This run uses the ASAP7 PDK with modified .lib files. The gates' delay, capacitance and power values were changed, so the results differ from those of the original ASAP7. The other PDK files (.lef, .gds, wire RC) are unchanged.

`src/rtl/hs32_writeback.sv`:
```
// hs32 writeback stage: merges buffered execute results and unstalled load results onto
// the register file's single write port, and flags registers with writes still in flight.
module hs32_writeback #(
    parameter int unsigned DEPTH = 2
) (
    input  logic        clk,
    input  logic        reset,

    input  logic        ex_valid_i,
    output logic        ex_ready_o,
    input  logic [3:0]  ex_addr_i,
    input  logic        ex_bank_i,
    input  logic [31:0] ex_data_i,

    input  logic        ld_valid_i,
    input  logic [3:0]  ld_addr_i,
    input  logic        ld_bank_i,
    input  logic [31:0] ld_data_i,

    output logic [3:0]  wp1_addr_o,
    output logic [31:0] wp1_data_o,
    output logic        wp1_we1_o,
    output logic        wp1_we2_o,

    input  logic        q_banksel_i,
    input  logic [3:0]  q1_addr_i,
    input  logic [3:0]  q2_addr_i,
    output logic        q1_hazard_o,
    output logic        q2_hazard_o,

    output logic        idle_o
);

    typedef struct packed {
        logic [3:0]  addr;
        logic        bank;
        logic [31:0] data;
    } wb_entry_t;

    localparam int unsigned PTR_W = $clog2(DEPTH);
    localparam int unsigned CNT_W = $clog2(DEPTH + 1);
    localparam logic [CNT_W-1:0] FULL_CNT = CNT_W'(DEPTH);
    localparam logic [PTR_W-1:0] LAST_PTR = PTR_W'(DEPTH - 1);

    wb_entry_t          fifo_q [DEPTH];
    logic [PTR_W-1:0]   wr_ptr_q, wr_ptr_d;
    logic [PTR_W-1:0]   rd_ptr_q, rd_ptr_d;
    logic [CNT_W-1:0]   count_q, count_d;
    logic [3:0]         out_addr_q, out_addr_d;
    logic [31:0]        out_data_q, out_data_d;
    logic               we1_q, we1_d;
    logic               we2_q, we2_d;

    logic               push_c;
    logic               pop_c;
    wb_entry_t          head_c;
    wb_entry_t          ex_entry_c;
    logic [DEPTH-1:0]   entry_valid_c;

    // Same-bank match; the 8-entry bank only decodes the low three address bits.
    function automatic logic addr_match(input logic [3:0] src_addr, input logic src_bank,
                                        input logic [3:0] q_addr, input logic q_bank);
        logic hit;
        hit = 1'b0;
        if (src_bank == q_bank) begin
            if (q_bank) hit = (src_addr[2:0] == q_addr[2:0]);
            else        hit = (src_addr == q_addr);
        end
        return hit;
    endfunction

    assign ex_ready_o = !reset && (count_q < FULL_CNT);
    assign push_c     = ex_valid_i && ex_ready_o;
    assign pop_c      = !ld_valid_i && (count_q != '0);
    assign head_c     = fifo_q[rd_ptr_q];
    assign ex_entry_c = '{addr: ex_addr_i, bank: ex_bank_i, data: ex_data_i};

    assign wp1_addr_o = out_addr_q;
    assign wp1_data_o = out_data_q;
    assign wp1_we1_o  = we1_q;
    assign wp1_we2_o  = we2_q;
    assign idle_o     = (count_q == '0) && !we1_q && !we2_q && !ld_valid_i;

    // Next-state: FIFO bookkeeping and write-port arbitration (loads strictly first).
    always_comb begin
        wr_ptr_d   = wr_ptr_q;
        rd_ptr_d   = rd_ptr_q;
        count_d    = count_q;
        out_addr_d = out_addr_q;
        out_data_d = out_data_q;
        we1_d      = 1'b0;
        we2_d      = 1'b0;

        if (push_c) wr_ptr_d = (wr_ptr_q == LAST_PTR) ? '0 : wr_ptr_q + PTR_W'(1);
        if (pop_c)  rd_ptr_d = (rd_ptr_q == LAST_PTR) ? '0 : rd_ptr_q + PTR_W'(1);

        if (push_c && !pop_c)      count_d = count_q + CNT_W'(1);
        else if (pop_c && !push_c) count_d = count_q - CNT_W'(1);

        if (ld_valid_i) begin
            out_addr_d = ld_addr_i;
            out_data_d = ld_data_i;
            we1_d      = !ld_bank_i;
            we2_d      = ld_bank_i;
        end else if (pop_c) begin
            out_addr_d = head_c.addr;
            out_data_d = head_c.data;
            we1_d      = !head_c.bank;
            we2_d      = head_c.bank;
        end
    end

    always_ff @(posedge clk) begin
        if (reset) begin
            wr_ptr_q   <= '0;
            rd_ptr_q   <= '0;
            count_q    <= '0;
            out_addr_q <= '0;
            out_data_q <= '0;
            we1_q      <= 1'b0;
            we2_q      <= 1'b0;
        end else begin
            wr_ptr_q   <= wr_ptr_d;
            rd_ptr_q   <= rd_ptr_d;
            count_q    <= count_d;
            out_addr_q <= out_addr_d;
            out_data_q <= out_data_d;
            we1_q      <= we1_d;
            we2_q      <= we2_d;
        end
    end

    // Payload storage needs no reset: occupancy alone decides which slots are live.
    always_ff @(posedge clk) begin
        if (push_c) fifo_q[wr_ptr_q] <= ex_entry_c;
    end

    always_comb begin
        entry_valid_c = '0;
        for (int unsigned i = 0; i < DEPTH; i++) begin
            logic [PTR_W-1:0] offs;
            offs = PTR_W'(i) - rd_ptr_q;
            entry_valid_c[i] = (CNT_W'(offs) < count_q);
        end
    end

    // Pending writes: queued entries, the write in flight, an arriving load, an accepted push.
    always_comb begin
        q1_hazard_o = 1'b0;
        q2_hazard_o = 1'b0;
        for (int unsigned i = 0; i < DEPTH; i++) begin
            if (entry_valid_c[i]) begin
                q1_hazard_o = q1_hazard_o | addr_match(fifo_q[i].addr, fifo_q[i].bank, q1_addr_i, q_banksel_i);
                q2_hazard_o = q2_hazard_o | addr_match(fifo_q[i].addr, fifo_q[i].bank, q2_addr_i, q_banksel_i);
            end
        end
        if (we1_q || we2_q) begin
            q1_hazard_o = q1_hazard_o | addr_match(out_addr_q, we2_q, q1_addr_i, q_banksel_i);
            q2_hazard_o = q2_hazard_o | addr_match(out_addr_q, we2_q, q2_addr_i, q_banksel_i);
        end
        if (ld_valid_i) begin
            q1_hazard_o = q1_hazard_o | addr_match(ld_addr_i, ld_bank_i, q1_addr_i, q_banksel_i);
            q2_hazard_o = q2_hazard_o | addr_match(ld_addr_i, ld_bank_i, q2_addr_i, q_banksel_i);
        end
        if (push_c) begin
            q1_hazard_o = q1_hazard_o | addr_match(ex_addr_i, ex_bank_i, q1_addr_i, q_banksel_i);
            q2_hazard_o = q2_hazard_o | addr_match(ex_addr_i, ex_bank_i, q2_addr_i, q_banksel_i);
        end
    end

    a_count_bound: assert property (@(posedge clk) disable iff (reset) count_q <= FULL_CNT);
    a_we_onehot:   assert property (@(posedge clk) !(we1_q && we2_q));

endmodule

```
`config.mk`:
```
export PLATFORM = asap7
export DESIGN_NAME = hs32_writeback
export DESIGN_NICKNAME = d
export VERILOG_FILES = /design/src/rtl/hs32_writeback.sv
export SDC_FILE = /design/constraint.sdc
export NUM_CORES = 1
export LEC_CHECK = 0
export BUFFER_PORTS_ARGS = -buffer_cell BUFx2_ASAP7_75t_R
export CAP_MARGIN = 10
export CORE_MARGIN = 0.5
export CORE_UTILIZATION = 58
export CORNER = TC
export CTS_BUF_LIST = BUFx2_ASAP7_75t_R
export CTS_CLUSTER_SIZE = 10
export DETAILED_ROUTE_END_ITERATION = 8
export PLACE_DENSITY = 0.84
export SETUP_SLACK_MARGIN = 15.0
export SYNTH_ARGS = -nofsm -noshare
export SYNTH_HDL_FRONTEND = slang
export SYNTH_SLANG_ARGS = --single-unit
export TC_NLDM_LIB_FILES = /design/modified/asap7sc7p5t_AO_RVT_TT_nldm_211120.lib /design/modified/asap7sc7p5t_INVBUF_RVT_TT_nldm_220122.lib /design/modified/asap7sc7p5t_OA_RVT_TT_nldm_211120.lib /design/modified/asap7sc7p5t_SIMPLE_RVT_TT_nldm_211120.lib /design/modified/asap7sc7p5t_SEQ_RVT_TT_nldm_220123.lib
```
`constraint.sdc`:
```
# times in ps, capacitances in fF
create_clock -name clk -period 249 [get_ports clk]
set_clock_uncertainty 20 [all_clocks]
set_input_delay 24.9 -clock clk [delete_from_list [all_inputs] [get_ports clk]]
set_output_delay 24.9 -clock clk [all_outputs]
set_load 1 [all_outputs]
```
`asap7_excerpts/config.mk`:
```
# From asap7/config.mk (excerpt)
# The design's config.mk overrides what is set with ?=.
export DONT_USE_CELLS          = *x1p*_ASAP7* *xp*_ASAP7*
export DONT_USE_CELLS          += SDF* ICG*
export IO_PLACER_H             ?= M4
export IO_PLACER_V             ?= M5
export PLACE_DENSITY ?= 0.60
export MIN_ROUTING_LAYER       ?= M2
export MIN_CLK_ROUTING_LAYER   ?= M4
export MAX_ROUTING_LAYER       ?= M7
```
`asap7_excerpts/tech.lef`:
```
# From asap7/lef/asap7_tech_1x_201209.lef (excerpt)
LAYER M2
  TYPE ROUTING ;
  DIRECTION HORIZONTAL ;
  WIDTH 0.018 ;
  PITCH 0.045 0.036 ;
END M2
LAYER M3
  TYPE ROUTING ;
  DIRECTION VERTICAL ;
  PITCH 0.036 ;
  WIDTH 0.018 ;
END M3
LAYER M4
  TYPE ROUTING ;
  DIRECTION HORIZONTAL ;
  PITCH 0.048 ;
  WIDTH 0.024 ;
END M4
LAYER M5
  TYPE ROUTING ;
  DIRECTION VERTICAL ;
  PITCH 0.048 ;
  WIDTH 0.024 ;
END M5
LAYER M6
  TYPE ROUTING ;
  DIRECTION HORIZONTAL ;
  PITCH 0.064 ;
  WIDTH 0.032 ;
END M6
LAYER M7
  TYPE ROUTING ;
  DIRECTION VERTICAL ;
  PITCH 0.064 ;
  WIDTH 0.032 ;
  TYPE ROUTING ;
  DIRECTION VERTICAL ;
END M7
# From asap7/lef/asap7sc7p5t_28_R_1x_220121a.lef (excerpt)
SITE asap7sc7p5t
  CLASS CORE ;
  SIZE 0.054 BY 0.270 ;
END asap7sc7p5t
```
`asap7_excerpts/setRC.tcl`:
```
# From asap7/setRC.tcl (excerpt)
# Resistance in kohm and capacitance in fF, per um of wire. Final timing uses extracted values instead.
set_layer_rc -layer M2 -resistance 4.62311E-02 -capacitance 1.84542E-01
set_layer_rc -layer M3 -resistance 3.63251E-02 -capacitance 1.53955E-01
set_layer_rc -layer M4 -resistance 2.03083E-02 -capacitance 1.89434E-01
set_layer_rc -layer M5 -resistance 1.93005E-02 -capacitance 1.71593E-01
set_layer_rc -layer M6 -resistance 1.18619E-02 -capacitance 1.76146E-01
set_layer_rc -layer M7 -resistance 1.25311E-02 -capacitance 1.47030E-01
set_wire_rc -signal -resistance 3.23151E-02 -capacitance 1.73323E-01
set_wire_rc -clock -resistance 5.13971E-02 -capacitance 1.44549E-01
```
`asap7_excerpts/modified/cells.lib`:
```
/* modified .lib (not the original values) */
/* An excerpt, not the whole library; the values are the modified ones that the flow read. Cells:
   for some kinds of gate, the type with the most total area after synthesis of the first run. It
   also covers part of the worst setup path after layout of the first run. Some of that path's arcs
   have their delay table, with only the index points near the path's slews and loads. Where several
   tables fit an arc's edges, the slowest sets its delay; tables that set no delay on this path are
   left out. Further tables are examples, with their first few index points only. All files have the
   units and conditions of the first. Other cells, attributes and tables are omitted. */
/* /design/modified/asap7sc7p5t_AO_RVT_TT_nldm_211120.lib (modified) */
library (asap7sc7p5t_AO_RVT_TT_nldm_211120) {
  delay_model : table_lookup;
  capacitive_load_unit (1,ff);
  leakage_power_unit : "1pW";
  time_unit : "1ps";
  voltage_unit : "1V";
  nom_voltage : 0.7;
  lu_table_template (delay_template_7x7_x1) {
    variable_1 : input_net_transition;
    variable_2 : total_output_net_capacitance;
  }
  cell (AO21x1_ASAP7_75t_R) {
    area : 0.08748;
    leakage_power () {
      value : 151.666;
    }
    pin (Y) {
      direction : output;
      function : "(A1 * A2) + (B)";
    }
    pin (A1) {
      direction : input;
      capacitance : 0.461501;
    }
    pin (A2) {
      direction : input;
      capacitance : 0.473117;
    }
    pin (B) {
      direction : input;
      capacitance : 0.473712;
    }
  }
  cell (AO32x1_ASAP7_75t_R) {
    area : 0.11664;
    pin (Y) {
      direction : output;
      function : "(A1 * A2 * A3) + (B1 * B2)";
      timing () {
        related_pin : "B2";
        timing_sense : positive_unate;
        timing_type : combinational;
        when : "(A1 * A2 * !A3 * B1)";
        cell_fall (delay_template_7x7_x1) {
          index_1 ("5, 10, 20");
          index_2 ("0.72, 1.44, 2.88");
          values ( \
            "26.6365, 29.8658, 35.1716", \
            "28.0075, 31.2065, 36.5492", \
            "30.8973, 34.1068, 39.4509" \
          );
        }
      }
    }
    pin (A1) {
      direction : input;
      capacitance : 0.416991;
    }
    pin (A2) {
      direction : input;
      capacitance : 0.346004;
    }
    pin (A3) {
      direction : input;
      capacitance : 0.386221;
    }
    pin (B1) {
      direction : input;
      capacitance : 0.367732;
    }
    pin (B2) {
      direction : input;
      capacitance : 0.33294;
    }
  }
}
/* /design/modified/asap7sc7p5t_INVBUF_RVT_TT_nldm_220122.lib (modified) */
library (asap7sc7p5t_INVBUF_RVT_TT_nldm_211120) {
  lu_table_template (delay_template_7x7_x1) {
    variable_1 : input_net_transition;
    variable_2 : total_output_net_capacitance;
  }
  cell (BUFx2_ASAP7_75t_R) {
    area : 0.0729;
    leakage_power () {
      value : 139.155;
    }
    pin (Y) {
      direction : output;
      function : "A";
    }
    pin (A) {
      direction : input;
      capacitance : 0.614421;
    }
  }
  cell (BUFx3_ASAP7_75t_R) {
    area : 0.08748;
    pin (Y) {
      direction : output;
      function : "A";
      timing () {
        related_pin : "A";
        timing_sense : positive_unate;
        timing_type : combinational;
        cell_fall (delay_template_7x7_x1) {
          index_1 ("10, 20, 40");
          index_2 ("1.44, 2.88, 5.76");
          values ( \
            "16.3163, 18.3041, 21.648", \
            "19.6, 21.5704, 24.8958", \
            "25.1235, 27.1963, 30.6319" \
          );
        }
      }
    }
    pin (A) {
      direction : input;
      capacitance : 0.724028;
    }
  }
  cell (INVx1_ASAP7_75t_R) {
    area : 0.04374;
    leakage_power () {
      value : 69.576;
    }
    pin (Y) {
      direction : output;
      function : "!A";
      timing () {
        related_pin : "A";
        timing_sense : negative_unate;
        timing_type : combinational;
        cell_rise (delay_template_7x7_x1) {
          index_1 ("5, 10");
          index_2 ("0.72, 1.44, 2.88");
          values ( \
            "3.868, 5.5111, 8.72228", \
            "4.87164, 6.5049, 9.69522" \
          );
        }
      }
    }
    pin (A) {
      direction : input;
      capacitance : 0.68812;
    }
  }
}
/* /design/modified/asap7sc7p5t_OA_RVT_TT_nldm_211120.lib (modified) */
library (asap7sc7p5t_OA_RVT_TT_nldm_211120) {
  lu_table_template (delay_template_7x7_x1) {
    variable_1 : input_net_transition;
    variable_2 : total_output_net_capacitance;
  }
  power_lut_template (power_template_7x7_x1) {
    variable_1 : input_transition_time;
    variable_2 : total_output_net_capacitance;
  }
  cell (OA211x2_ASAP7_75t_R) {
    area : 0.11664;
    leakage_power () {
      value : 218.655;
    }
    pin (Y) {
      direction : output;
      function : "(A1 * B * C) + (A2 * B * C)";
      internal_power () {
        related_pin : "C";
        when : "(!A1 * A2 * B)";
        rise_power (power_template_7x7_x1) {
          index_1 ("5, 10, 20");
          index_2 ("1.44, 2.88");
          values ( \
            "0.266378, 0.275128", \
            "0.263588, 0.272535", \
            "0.261601, 0.269862" \
          );
        }
      }
    }
    pin (A1) {
      direction : input;
      capacitance : 0.551544;
    }
    pin (A2) {
      direction : input;
      capacitance : 0.584106;
    }
    pin (B) {
      direction : input;
      capacitance : 0.445008;
    }
    pin (C) {
      direction : input;
      capacitance : 0.457033;
    }
  }
  cell (OAI21x1_ASAP7_75t_R) {
    area : 0.11664;
    pin (Y) {
      direction : output;
      function : "(!A1 * !A2) + (!B)";
      timing () {
        related_pin : "B";
        timing_sense : negative_unate;
        timing_type : combinational;
        when : "(!A1 * A2)";
        cell_fall (delay_template_7x7_x1) {
          index_1 ("20, 40");
          index_2 ("0.72, 1.44");
          values ( \
            "8.6926, 10.5044", \
            "11.1849, 13.6105" \
          );
        }
      }
    }
    pin (A1) {
      direction : input;
      capacitance : 1.25701;
    }
    pin (A2) {
      direction : input;
      capacitance : 1.07632;
    }
    pin (B) {
      direction : input;
      capacitance : 1.41328;
    }
  }
}
/* /design/modified/asap7sc7p5t_SIMPLE_RVT_TT_nldm_211120.lib (modified) */
library (asap7sc7p5t_SIMPLE_RVT_TT_nldm_211120) {
  lu_table_template (delay_template_7x7_x1) {
    variable_1 : input_net_transition;
    variable_2 : total_output_net_capacitance;
  }
  power_lut_template (power_template_7x7_x1) {
    variable_1 : input_transition_time;
    variable_2 : total_output_net_capacitance;
  }
  cell (AND2x2_ASAP7_75t_R) {
    area : 0.08748;
    leakage_power () {
      value : 142.297;
    }
    pin (Y) {
      direction : output;
      function : "(A * B)";
    }
    pin (A) {
      direction : input;
      capacitance : 0.43016;
    }
    pin (B) {
      direction : input;
      capacitance : 0.468427;
    }
  }
  cell (AND5x1_ASAP7_75t_R) {
    area : 0.11664;
    pin (Y) {
      direction : output;
      function : "(A * B * C * D * E)";
      timing () {
        related_pin : "D";
        timing_sense : positive_unate;
        timing_type : combinational;
        cell_fall (delay_template_7x7_x1) {
          index_1 ("5, 10, 20");
          index_2 ("5.76, 11.52");
          values ( \
            "28.6268, 42.5779", \
            "29.8879, 43.8355", \
            "32.6238, 46.5757" \
          );
        }
      }
    }
    pin (A) {
      direction : input;
      capacitance : 0.458754;
    }
    pin (B) {
      direction : input;
      capacitance : 0.416219;
    }
    pin (C) {
      direction : input;
      capacitance : 0.415393;
    }
    pin (D) {
      direction : input;
      capacitance : 0.416674;
    }
    pin (E) {
      direction : input;
      capacitance : 0.449471;
    }
  }
  cell (NAND2x1_ASAP7_75t_R) {
    area : 0.08748;
    leakage_power () {
      value : 89.4108;
    }
    pin (Y) {
      direction : output;
      function : "(!A) + (!B)";
      timing () {
        related_pin : "A";
        timing_sense : negative_unate;
        timing_type : combinational;
        cell_rise (delay_template_7x7_x1) {
          index_1 ("5, 10");
          index_2 ("0.72, 1.44, 2.88");
          values ( \
            "6.22626, 8.00478, 11.4737", \
            "7.2555, 9.0924, 12.5497" \
          );
        }
      }
    }
    pin (A) {
      direction : input;
      capacitance : 1.13871;
    }
    pin (B) {
      direction : input;
      capacitance : 1.13888;
    }
  }
  cell (NOR2x1_ASAP7_75t_R) {
    area : 0.08748;
    leakage_power () {
      value : 79.6009;
    }
    pin (Y) {
      direction : output;
      function : "(!A * !B)";
      timing () {
        related_pin : "A";
        timing_sense : negative_unate;
        timing_type : combinational;
        cell_rise (delay_template_7x7_x1) {
          index_1 ("5, 10, 20");
          index_2 ("0.72, 1.44");
          values ( \
            "5.98252, 7.79102", \
            "6.95173, 8.77451", \
            "8.49057, 10.5189" \
          );
        }
      }
      internal_power () {
        related_pin : "B";
        rise_power (power_template_7x7_x1) {
          index_1 ("5, 10");
          index_2 ("0.72, 1.44");
          values ( \
            "0.285101, 0.290689", \
            "0.276062, 0.28466" \
          );
        }
      }
    }
    pin (A) {
      direction : input;
      capacitance : 1.27173;
    }
    pin (B) {
      direction : input;
      capacitance : 1.29182;
    }
  }
  cell (OR3x1_ASAP7_75t_R) {
    area : 0.08748;
    leakage_power () {
      value : 166.949;
    }
    pin (Y) {
      direction : output;
      function : "(A) + (B) + (C)";
    }
    pin (A) {
      direction : input;
      capacitance : 0.556018;
    }
    pin (B) {
      direction : input;
      capacitance : 0.519878;
    }
    pin (C) {
      direction : input;
      capacitance : 0.520147;
    }
  }
  cell (OR4x1_ASAP7_75t_R) {
    area : 0.10206;
    pin (Y) {
      direction : output;
      function : "(A) + (B) + (C) + (D)";
      timing () {
        related_pin : "A";
        timing_sense : positive_unate;
        timing_type : combinational;
        cell_fall (delay_template_7x7_x1) {
          index_1 ("10, 20, 40");
          index_2 ("0.72, 1.44");
          values ( \
            "23.1065, 25.996", \
            "24.761, 27.6568", \
            "28.8311, 31.7065" \
          );
        }
      }
    }
    pin (A) {
      direction : input;
      capacitance : 0.560404;
    }
    pin (B) {
      direction : input;
      capacitance : 0.518744;
    }
    pin (C) {
      direction : input;
      capacitance : 0.51491;
    }
    pin (D) {
      direction : input;
      capacitance : 0.533198;
    }
  }
  cell (XOR2x2_ASAP7_75t_R) {
    area : 0.16038;
    leakage_power () {
      value : 454.66;
    }
    pin (Y) {
      direction : output;
      function : "(A * !B) + (!A * B)";
      timing () {
        related_pin : "A";
        timing_sense : positive_unate;
        timing_type : combinational;
        when : "!B";
        cell_rise (delay_template_7x7_x1) {
          index_1 ("5, 10");
          index_2 ("1.44, 2.88, 5.76");
          values ( \
            "13.8864, 16.2415, 20.2777", \
            "14.6136, 16.967, 21.0032" \
          );
        }
      }
    }
    pin (A) {
      direction : input;
      capacitance : 0.856378;
    }
    pin (B) {
      direction : input;
      capacitance : 0.903989;
    }
  }
}
/* /design/modified/asap7sc7p5t_SEQ_RVT_TT_nldm_220123.lib (modified) */
library (asap7sc7p5t_SEQ_RVT_TT_nldm_220123) {
  lu_table_template (delay_template_7x7) {
    variable_1 : input_net_transition;
    variable_2 : total_output_net_capacitance;
  }
  power_lut_template (passive_power_template_7x1) {
    variable_1 : input_transition_time;
  }
  cell (DFFHQNx1_ASAP7_75t_R) {
    area : 0.2916;
    leakage_power () {
      value : 420.419;
    }
    pin (QN) {
      direction : output;
      function : "IQN";
    }
    pin (CLK) {
      direction : input;
      capacitance : 0.417768;
      internal_power () {
        when : "(!D * !QN)";
        fall_power (passive_power_template_7x1) {
          index_1 ("5, 10");
          values ( \
            "0.522192, 0.519069" \
          );
        }
      }
    }
    pin (D) {
      direction : input;
      capacitance : 0.491763;
    }
    ff (IQN,IQNN) {
      clocked_on : "CLK";
      next_state : "!D";
    }
  }
  cell (DFFHQNx2_ASAP7_75t_R) {
    area : 0.30618;
    pin (QN) {
      direction : output;
      function : "IQN";
      timing () {
        related_pin : "CLK";
        timing_sense : non_unate;
        timing_type : rising_edge;
        cell_rise (delay_template_7x7) {
          index_1 ("20, 40");
          index_2 ("2.88, 5.76, 11.52, 23.04");
          values ( \
            "51.8437, 58.9866, 70.472, 90.1192", \
            "56.1794, 63.3272, 74.8109, 94.4584" \
          );
        }
      }
    }
    pin (CLK) {
      direction : input;
      capacitance : 0.417876;
    }
    pin (D) {
      direction : input;
      capacitance : 0.491946;
    }
    ff (IQN,IQNN) {
      clocked_on : "CLK";
      next_state : "!D";
    }
  }
}
```
# results with the modified .lib
# ---- Cells and area after synthesis of the first run, for the excerpt's cell types
# lib_cell n area_um2
set synth_cell_usage {}
lappend synth_cell_usage {DFFHQNx1 117 34.117}
lappend synth_cell_usage {NOR2x1 78 6.823}
lappend synth_cell_usage {OA211x2 41 4.782}
lappend synth_cell_usage {AO21x1 50 4.374}
lappend synth_cell_usage {XOR2x2 26 4.170}
lappend synth_cell_usage {AND2x2 46 4.024}
lappend synth_cell_usage {INVx1 62 2.712}
lappend synth_cell_usage {OAI21x1 18 2.100}
lappend synth_cell_usage {BUFx2 26 1.895}
lappend synth_cell_usage {NAND2x1 20 1.750}
lappend synth_cell_usage {OR3x1 20 1.750}
lappend synth_cell_usage {AND5x1 5 0.583}
lappend synth_cell_usage {BUFx3 6 0.525}
lappend synth_cell_usage {AO32x1 1 0.117}
lappend synth_cell_usage {OR4x1 1 0.102}
lappend synth_cell_usage {{other types (14)} 121 15.674}
lappend synth_cell_usage {total 638 85.497}

# ---- Slew, load and delay along the final worst setup path of the first run
# Loads are pin plus wire capacitance. Wire resistance can move a delay away from a plain table lookup.
dict set report layout_path_start {
  path_kind {reg-to-output}
  launch_clock_arrival_ps 72.5
}
# lib_cell pins edge_in_out wire_delay_in_ps input_slew_ps load_cap_fF cell_delay_ps
set layout_path_arcs {}
lappend layout_path_arcs {DFFHQNx2 CLK->QN rise->rise 0.0 27.4 5.90 60.7}
lappend layout_path_arcs {OAI21x1 B->Y rise->fall 0.4 34.1 1.42 12.6}
lappend layout_path_arcs {AND5x1 D->Y fall->fall 0.2 13.9 0.88 19.1}
lappend layout_path_arcs {AO32x1 B2->Y fall->fall 0.1 7.6 0.90 28.1}
lappend layout_path_arcs {OR4x1 A->Y fall->fall 0.1 12.1 0.96 24.4}
lappend layout_path_arcs {BUFx3 A->Y fall->fall 0.1 11.1 1.06 16.1}
dict set report layout_path_end {
  arrival_ps 234.5
  required_time_ps 204.1
  slack_ps -30.4
}

# results with the modified .lib
==> flow_metrics.py, run 1 <==
metrics = {
    "logic_synthesis": {
        "synthesis.area_sq_um": 85.5,
        "ys_types": 29,
        "yosysWarnings": 1,
        "synthCells": 638,
        "synth_top_flop_cell": "DFFHQNx1",
        "async_flop_share": 0,
        "ys_seq_area_frac": 0.399,
        "ys_ff_latch": 117,
        "synth_nets": 725,
        "syn_area_per_cell_sq_um": 0.134,
    },
    "drt": {
        "avgRoutedWirePerCell_um": 1.81,
        "via_per_inst": 6.49,
        "vias": 7305,
        "firstDrtPassIters": 4,
        "ant_nets": 0,
        "routed_wl_um": 2030,
        "dr.first_iter.drc_count": 150,
        "drc": 0,
    },
    "grt": {
        "overflow": 0,
        "grt_pass1_vias": 6630,
        "gr-usage-all-layers": 0.132,
        "grt_max_degree": 58,
        "grt_first_pass_wirelength_um": 2990,
    },
    "final_layout": {
        "instances_no_fill": 1125,
        "syn_to_final_growth_pct": 36.2,
        "antennaDiodeCount": 0,
        "layout_common_cells": "BUFx2 (402), DFFHQNx1 (115), NOR2x1 (78)",
        "nets": 1111,
        "drive_gt1_frac": 0.627,
        "layout_commonest_cell": "BUFx2",
    },
    "sta": {
        "tightestPinTransition_ps": 126,
        "final_max_slew_viol_count": 0,
        "fmax_mhz": 3580,
        "finalHoldViolCount": 0,
        "min_period_ps": 279,
        "setup_viol": 3,
        "relSlewSlack": 0.606,
        "rsz0062_at_grt": "yes",
        "fin_ws_ps": -30.4,
        "fin_hold_ws_ps": 6.75,
        "post-route-period-util": 1.12,
    },
    "critical_path": {
        "critPathKind": "reg -> out",
        "startpoint": "count_q[1]",
        "crit_chain": "OAI21x1 -> AND5x1 -> AO32x1 -> OR4x1 -> BUFx3",
        "worstPathRequired_ps": 204,
        "cpPeakStageDelay_ps": 61,
        "end_kind": "output pin",
        "r2r_slack_ps": 10,
        "reg2reg_depth": 4,
        "cp_max_fo": 7,
        "critPathLaunchType": "flip-flop",
        "rr_startpoint": "count_q[1]",
        "critical_path.slowest_cell": "DFFHQNx2",
        "reg2reg_to": "fifo_q[0][16]",
        "critPathArrivalTime_ps": 235,
        "crit_path_end": "q2_hazard_o",
    },
    "clock_tree": {
        "clk_latency_ps": 74,
        "cts_root_buffer": "BUFx2",
        "htree_levels": 4,
        "numClockSinks": 117,
        "tritoncts": "built",
        "cts.clk_slew.worst_paths_ps": 27,
        "clk_path_buf_depth": 2,
        "cts_made_buffers": 17,
    },
    "pwr": {
        "worst_ir_drop_vdd_v": 0.00528,
        "total_leakage_power_nw": 136,
        "p_comb_frac": 0.430,
        "power.internal_w": 0.00138,
        "finalPower_w": 0.00197,
        "clkPwrFrac": 0.152,
        "power_frac_seq": 0.418,
        "powerDensity_nw_per_um2": 16900,
        "p_switching_w": 0.000589,
        "swShare": 0.299,
    },
    "placed_design": {
        "pre_cts_ws_ps": 36.7,
        "gp_routability_congestion": 0.605,
        "numPlacedInstances": 823,
        "port_buffers": 128,
        "hpwl_um": 1160,
    },
    "job": {
        "drv_cap": 0,
    },
    "floorplanning": {
        "core_sq_um": 144,
        "chipHeight_um": 13.1,
        "top_level_ports": 129,
        "num_rows": 44,
        "start_util": 0.595,
        "die_w_um": 13.1,
        "die_area_sq_um": 173,
    },
    "outcome": {
        "violations": "negative setup slack",
        "status": "complete, but fails checks",
    },
    "min_path": {
        "hp-class": "in -> reg",
    },
}
state kept, by name (all words and copies together) (netlist names), named ones only:
register,flops
count_q,2
fifo_q,74
rd_ptr_q,1
wp1_addr_o,4
wp1_data_o,32
wp1_we1_o,1
wp1_we2_o,1
wr_ptr_q,1
critical path, delay by kind of cell (launching register included):
family / cells / cell delay [ps]
AND/OR/NAND/NOR: 2 / 43
AO/OA/AOI/OAI: 2 / 41
buffers and inverters: 1 / 16
flip-flops: 1 / 61
per-layer routing:
| metal | GRT usage | vias up | wire length, um | share of wire |
|---|---|---|---|---|
| M1 | - | 2905 | - | - |
| M2 | 0.284 | 3817 | 677 | 0.33 |
| M3 | 0.272 | 500 | 1080 | 0.53 |
| M4 | 0.0423 | 83 | 207 | 0.10 |
| M5 | 0.0392 | 0 | 63 | 0.031 |
| M6 | 0 | 0 | 0 | 0 |
| M7 | 0 | - | 0 | 0 |
per-stage QoR:
stage	cell area, sq um	setup TNS, ps	utilization
after floorplan	85.5	0	-
after CTS	110	-72.7	0.763
after global routing	116	-116	0.810
after global placement	93.8	0	0.653
after detailed placement	93.8	0	0.653
final	116	-82.9	0.810
cell usage after synthesis, drive strengths merged (5+ instances only):
master / number / area, sq um
BUF: 44 / 4.99
AO222: 17 / 2.97
XNOR2: 20 / 3.21
DFFHQN: 117 / 34.1
XOR2: 26 / 4.17
OR3: 20 / 1.75
OA211: 41 / 4.78
OAI21: 18 / 2.10
AND3: 9 / 0.787
AND2: 46 / 4.02
AND4: 5 / 0.525
NAND2: 20 / 1.75
OR2: 19 / 1.66
NOR2: 78 / 6.82
AO21: 80 / 7.44
OA21: 5 / 0.510
INV: 64 / 2.86
AND5: 5 / 0.583
cell families (layout without fill, tap and decap cells):
group                     Yosys count  count (layout)  share of synthesized area
and+or+nand+nor                   204             204                      0.212
DFF                               117             117                      0.399
xor gates and xnor gates           46              46                     0.0863
buffers and inverters             108             507                     0.0917
AOI/OAI and AO/OA                 163             163                      0.211
worst min path at each step:
stage	from	to	cells after the start
floorplan	reset	wp1_we2_o	1
global placement	reset	wp1_we2_o	2
detailed placement	reset	wp1_we2_o	2
CTS	ld_bank_i	wp1_we2_o	4
global route	ld_data_i[21]	wp1_data_o[21]	6
finish	ld_bank_i	wp1_we2_o	7
area by class of cell:
| cell class | count | area (sq um) |
|---|---|---|
| clock buffer | 20 | 1.46 |
| clock inverter | 12 | 0.744 |
| fill | 594 | 27.2 |
| inverter | 64 | 2.87 |
| multi-input combinational | 413 | 43.7 |
| sequential | 117 | 34.1 |
| tap | 88 | 2.57 |
| timing repair buffer | 411 | 31.0 |
power by group through the flow:
stage | clock (W) | combinational, W | sequential [W]
floorplan | 0 | 0.000632 | 0.000836
global placement | 0 | 0.000703 | 0.000846
detailed placement | 0 | 0.000712 | 0.000848
CTS | 0.000299 | 0.000796 | 0.000823
global route | 0.000316 | 0.000876 | 0.000833
finish | 0.000300 | 0.000847 | 0.000824
repair_timing:
| item | 4_1_cts | 5_1_grt |
|---|---|---|
| endpoints found under the setup margin | 3 | 4 |
| setup buffers | 7 | 4 |
| gates resized for setup | 7 | 9 |
| pin swaps | 5 | 2 |
| hold buffers | 175 | 85 |
| endpoints found under the hold margin | 117 | 40 |
Power figures use the tool's default switching activity.
==> run 2: changes to the inputs <==
--- a/config.mk
+++ b/config.mk
@@ -7,13 +7,15 @@
 export LEC_CHECK = 0
 export BUFFER_PORTS_ARGS = -buffer_cell BUFx2_ASAP7_75t_R
 export CAP_MARGIN = 10
+export CELL_PAD_IN_SITES_DETAIL_PLACEMENT = 1
+export CELL_PAD_IN_SITES_GLOBAL_PLACEMENT = 2
 export CORE_MARGIN = 0.5
-export CORE_UTILIZATION = 58
+export CORE_UTILIZATION = 37
 export CORNER = TC
 export CTS_BUF_LIST = BUFx2_ASAP7_75t_R
 export CTS_CLUSTER_SIZE = 10
 export DETAILED_ROUTE_END_ITERATION = 8
-export PLACE_DENSITY = 0.84
+export PLACE_DENSITY_LB_ADDON = 0.1
 export SETUP_SLACK_MARGIN = 15.0
 export SYNTH_ARGS = -nofsm -noshare
 export SYNTH_HDL_FRONTEND = slang
# results with the modified .lib
==> flow_metrics.py, run 2 (same netlist as run 1, synthesis figures left out) <==
metrics = {
    "pwr": {
        "p_comb_frac": 0.432,
        "power_frac_seq": 0.413,
        "p_switching_w": 0.000590,
        "worst_ir_drop_vdd_v": 0.00461,
        "swShare": 0.297,
        "powerDensity_nw_per_um2": 16700,
        "power.internal_w": 0.00140,
        "clkPwrFrac": 0.155,
        "total_leakage_power_nw": 140,
    },
    "drt": {
        "via_per_inst": 6.27,
        "dr.first_iter.drc_count": 98,
        "ant_nets": 0,
        "vias": 7300,
        "firstDrtPassIters": 4,
        "avgRoutedWirePerCell_um": 1.87,
        "drc": 0,
        "routed_wl_um": 2180,
    },
    "final_layout": {
        "fillers": 1730,
        "layout_common_cells": "BUFx2 (408), DFFHQNx1 (115), NOR2x1 (78)",
        "antennaDiodeCount": 0,
        "largest_reg_flops": 74,
        "syn_to_final_growth_pct": 39.3,
        "nets": 1127,
        "multi_input_comb_area_sq_um": 43.8,
        "layout_commonest_cell": "BUFx2",
        "seq_area_sq_um": 34.1,
        "regMostFlops": "fifo_q",
        "instances_no_fill": 1165,
        "fin_area_sq_um": 119,
        "drive_gt1_frac": 0.634,
        "final_core_util": 0.521,
    },
    "floorplanning": {
        "top_level_ports": 129,
        "num_rows": 56,
        "core_sq_um": 229,
        "die_w_um": 16.2,
        "die_area_sq_um": 262,
        "start_util": 0.374,
        "chipHeight_um": 16.2,
    },
    "critical_path": {
        "end_kind": "output pin",
        "reg2reg_to": "wp1_data_o[24]",
        "cpPeakStageDelay_ps": 61,
        "rr_startpoint": "count_q[1]",
        "cp_top_family": "flip-flops",
        "critPathLaunchType": "flip-flop",
        "worstPathRequired_ps": 204,
        "crit_chain": "OAI21x1 -> AND5x1 -> AO32x1 -> OR4x1 -> BUFx3",
        "startpoint": "count_q[1]",
        "critPathKind": "reg -> out",
        "critical_path.slowest_cell": "DFFHQNx2",
        "reg2reg_depth": 6,
        "cp_max_fo": 6,
        "cp_num_buf_inv": 1,
        "critPathArrivalTime_ps": 232,
        "r2r_slack_ps": 17,
    },
    "clock_tree": {
        "cts_root_buffer": "BUFx2",
        "clk_path_buf_depth": 2,
        "numClockSinks": 117,
        "clk_latency_ps": 74,
        "cts.clk_slew.worst_paths_ps": 28,
        "cts_made_buffers": 17,
        "tritoncts": "built",
        "htree_levels": 4,
    },
    "placed_design": {
        "gp_routability_congestion": 0.547,
        "hpwl_um": 1320,
        "placed_cell_area_sq_um": 94.8,
        "port_buffers": 128,
        "numPlacedInstances": 848,
        "pre_cts_ws_ps": 27.2,
    },
    "min_path": {
        "hp-start": "ld_data_i[19]",
        "hold_end": "wp1_data_o[19]",
        "hp-class": "in -> reg",
        "whs_path_depth": 6,
    },
    "sta": {
        "finalHoldViolCount": 0,
        "tightestPinTransition_ps": 128,
        "setup_viol": 3,
        "min_period_ps": 277,
        "post-route-period-util": 1.11,
        "final_max_slew_viol_count": 0,
        "relSlewSlack": 0.600,
        "rsz0062_at_grt": "yes",
        "setup_tns_ps": -75.3,
        "fin_ws_ps": -28.0,
        "fmax_mhz": 3610,
    },
    "outcome": {
        "violations": "negative setup slack",
        "status": "complete, but fails checks",
    },
    "grt": {
        "grtUsagem2": 0.212,
        "overflow": 0,
        "grt_max_degree": 41,
        "grt_util_m4": 0.0265,
        "gr-usage-all-layers": 0.0968,
        "use_m3": 0.205,
        "grt_first_pass_wirelength_um": 3280,
        "grt_pass1_vias": 7031,
        "top_usage_layer": "M2",
    },
    "job": {
        "drv_cap": 0,
    },
}
==> run 2: timing repair <==
action,CTS,global route
setup buffers,15,6
endpoints found under the hold margin,115,48
gates cloned,1,1
resized for setup,15,7
endpoints found under the setup margin,3,82
hold buffers,180,83
pin swaps,5,4
==> run 2: worst reg2reg max path, stage by stage, from the launching register on <==
cell and delay [ps]:
DFFHQNx2 64, BUFx3 25, AND3x4 21, BUFx12f 16
BUFx6f 18, AO222x2 50, AND2x2 14
==> run 2: per-layer routing <==
metal,up-vias,routed length (um)
M4,101,123
M2,3971,878
M5,0,65
M6,0,0
M7,-,0
M3,288,1110
M1,2940,-
==> run 2: worst max path at each step <==
stage | to | slack, ps | depth (start not counted)
detailed placement | fifo_q[1][8] | 27 | 3
finish | q2_hazard_o | -28 | 5
global route | q2_hazard_o | -38 | 5
global placement | fifo_q[1][32] | 31 | 3
CTS | q2_hazard_o | -30 | 5
floorplan | wp1_data_o[17] | 53 | 6
==> run 2: cell type report <==
type | instances | share of cell area
clock buffer | 21 | 0.0129
clock inverter | 11 | 0.00588
inverter | 64 | 0.0242
multi-input combinational | 414 | 0.368
sequential | 117 | 0.287
tap | 112 | 0.0274
timing repair buffer | 426 | 0.275
==> run 2: through the flow <==
step / hold slack (ps) / power, W
after floorplan: 0.941 / 0.00147
after global placement: 20.0 / 0.00156
after detailed placement: 19.9 / 0.00157
after CTS: -50.2 / 0.00196
after global routing: -0.994 / 0.00206
final: 6.77 / 0.00199
==> run 2: power groups by stage <==
stage	sequential, W	combinational, W	clock, W
final	0.000820	0.000859	0.000307
after global placement	0.000848	0.000715	0
after CTS	0.000821	0.000825	0.000314
after floorplan	0.000836	0.000632	0
after global routing	0.000829	0.000895	0.000331
after detailed placement	0.000849	0.000724	0
==> run 3: changes to the inputs <==
--- a/config.mk
+++ b/config.mk
@@ -10,7 +10,7 @@
 export CELL_PAD_IN_SITES_DETAIL_PLACEMENT = 1
 export CELL_PAD_IN_SITES_GLOBAL_PLACEMENT = 2
 export CORE_MARGIN = 0.5
-export CORE_UTILIZATION = 37
+export CORE_UTILIZATION = 30
 export CORNER = TC
 export CTS_BUF_LIST = BUFx2_ASAP7_75t_R
 export CTS_CLUSTER_SIZE = 10
# results with the modified .lib
==> flow_metrics.py, run 3 (same netlist as run 1, synthesis figures left out) <==
metrics = {
    "drt": {
        "via_per_inst": 6.04,
        "firstDrtPassIters": 4,
        "wl_m4_um": 117,
        "vias": 7178,
        "drc": 0,
        "dr.first_iter.drc_count": 148,
        "routed_wl_um": 2200,
        "wl_m2_um": 934,
        "avgRoutedWirePerCell_um": 1.85,
        "wl_m3_um": 1090,
        "ant_nets": 0,
    },
    "final_layout": {
        "layout_commonest_cell": "BUFx2",
        "seq_area_sq_um": 34.1,
        "regMostFlops": "fifo_q",
        "multi_input_comb_area_sq_um": 43.6,
        "instances_no_fill": 1188,
        "antennaDiodeCount": 0,
        "fillers": 1911,
        "drive_gt1_frac": 0.637,
        "layout_common_cells": "BUFx2 (426), DFFHQNx1 (115), NOR2x1 (78)",
        "largest_reg_flops": 74,
        "nets": 1138,
        "syn_to_final_growth_pct": 40.1,
    },
    "sta": {
        "final_max_slew_viol_count": 0,
        "finalHoldViolCount": 0,
        "setup_viol": 3,
        "post-route-period-util": 1.11,
        "fin_ws_ps": -27.9,
        "setup_tns_ps": -70.5,
        "rsz0062_at_grt": "yes",
        "relSlewSlack": 0.613,
        "min_period_ps": 277,
        "tightestPinTransition_ps": 124,
        "fmax_mhz": 3610,
    },
    "critical_path": {
        "rr_startpoint": "count_q[1]",
        "critPathArrivalTime_ps": 232,
        "cp_max_fo": 6,
        "end_kind": "output pin",
        "worstPathRequired_ps": 204,
        "critPathLaunchType": "flip-flop",
        "critPathKind": "reg -> out",
        "startpoint": "count_q[1]",
    },
    "floorplanning": {
        "start_util": 0.304,
        "core_sq_um": 281,
        "chipHeight_um": 17.9,
        "num_rows": 62,
        "top_level_ports": 129,
        "die_area_sq_um": 320,
        "die_w_um": 17.9,
    },
    "grt": {
        "grt_max_degree": 53,
        "grt_pass1_vias": 7029,
        "grt_first_pass_wirelength_um": 3310,
        "gr-usage-all-layers": 0.0806,
        "overflow": 0,
    },
    "placed_design": {
        "gp_routability_congestion": 0.548,
        "port_buffers": 128,
        "numPlacedInstances": 860,
        "hpwl_um": 1390,
    },
    "outcome": {
        "status": "complete, but fails checks",
        "violations": "negative setup slack",
    },
    "pwr": {
        "worst_ir_drop_vdd_v": 0.00340,
        "powerDensity_nw_per_um2": 16700,
        "total_leakage_power_nw": 139,
    },
    "clock_tree": {
        "cts_root_buffer": "BUFx2",
        "numClockSinks": 117,
        "clk_path_buf_depth": 2,
        "clk_latency_ps": 74,
        "tritoncts": "built",
        "htree_levels": 4,
        "cts.clk_slew.worst_paths_ps": 31,
        "cts_made_buffers": 17,
    },
    "job": {
        "drv_cap": 0,
    },
    "min_path": {
        "hp-start": "ld_data_i[21]",
        "hp-class": "in -> reg",
    },
}
[run 3: cell count changes in the layout (fill, tap and decap cells not counted), sizes merged]
| cell | before | now |
|---|---|---|
| INV | 75 | 79 |
| BUF | 447 | 455 |
| AND4 | 6 | 5 |
[run 3: routing by layer]
layer	up-vias	part of all wire	global-route usage
M6	0	0	0
M7	-	0	0
M2	3846	0.42	0.186
M1	2959	-	-
M5	0	0.025	0.0190
M4	84	0.053	0.0213
M3	289	0.50	0.165
[run 3: cell type report]
| cell class | count | area share |
|---|---|---|
| tap | 124 | 0.0302 |
| clock inverter | 15 | 0.00986 |
| sequential | 117 | 0.285 |
| inverter | 64 | 0.0239 |
| timing repair buffer | 438 | 0.277 |
| clock buffer | 17 | 0.0103 |
| multi-input combinational | 413 | 0.364 |
[run 3: timing repair]
item | 4_1_cts | 5_1_grt
pin swaps | 3 | 2
setup buffers | 10 | 2
hold buffers | 182 | 102
endpoints found under the setup margin | 3 | 39
gates resized for setup | 6 | 20
hold endpoints to repair | 115 | 46
gates cloned | 0 | 0
[run 3: worst max-delay path: stages, from the launching register on]
cell and delay [ps]:
DFFHQNx2 59, INVx1 10, AO21x1 24, AND4x1 13, OR5x1 34, BUFx3 17
[run 3: stage by stage]
step	utilization	power [W]	setup WS [ps]	instance area [sq um]	hold slack [ps]
after floorplan	-	0.00147	53.4	85.5	0.941
after global placement	0.337	0.00156	29.7	94.9	19.0
after detailed placement	0.337	0.00157	28.6	94.9	19.0
after CTS	0.397	0.00197	-30.9	112	-53.1
after global routing	0.426	0.00207	-41.7	120	-0.188
final	0.426	0.00200	-27.9	120	7.17
[run 3: where the power goes]
group	switching, W	leakage [nW]	internal (W)	total [W]
combinational	0.000271	87.2	0.000575	0.000846
clock	0.000231	2.96	0.000102	0.000333
sequential	0.000111	49.1	0.000707	0.000818
[run 3: final timing paths]
path                          to  slack, ps  cells after the start
setup reg to reg  wp1_data_o[27]          6                      7
hold reg to reg   wp1_data_o[31]         33                      2
hold / removal    wp1_data_o[21]          7                      6
setup / recovery     q1_hazard_o        -28                      5
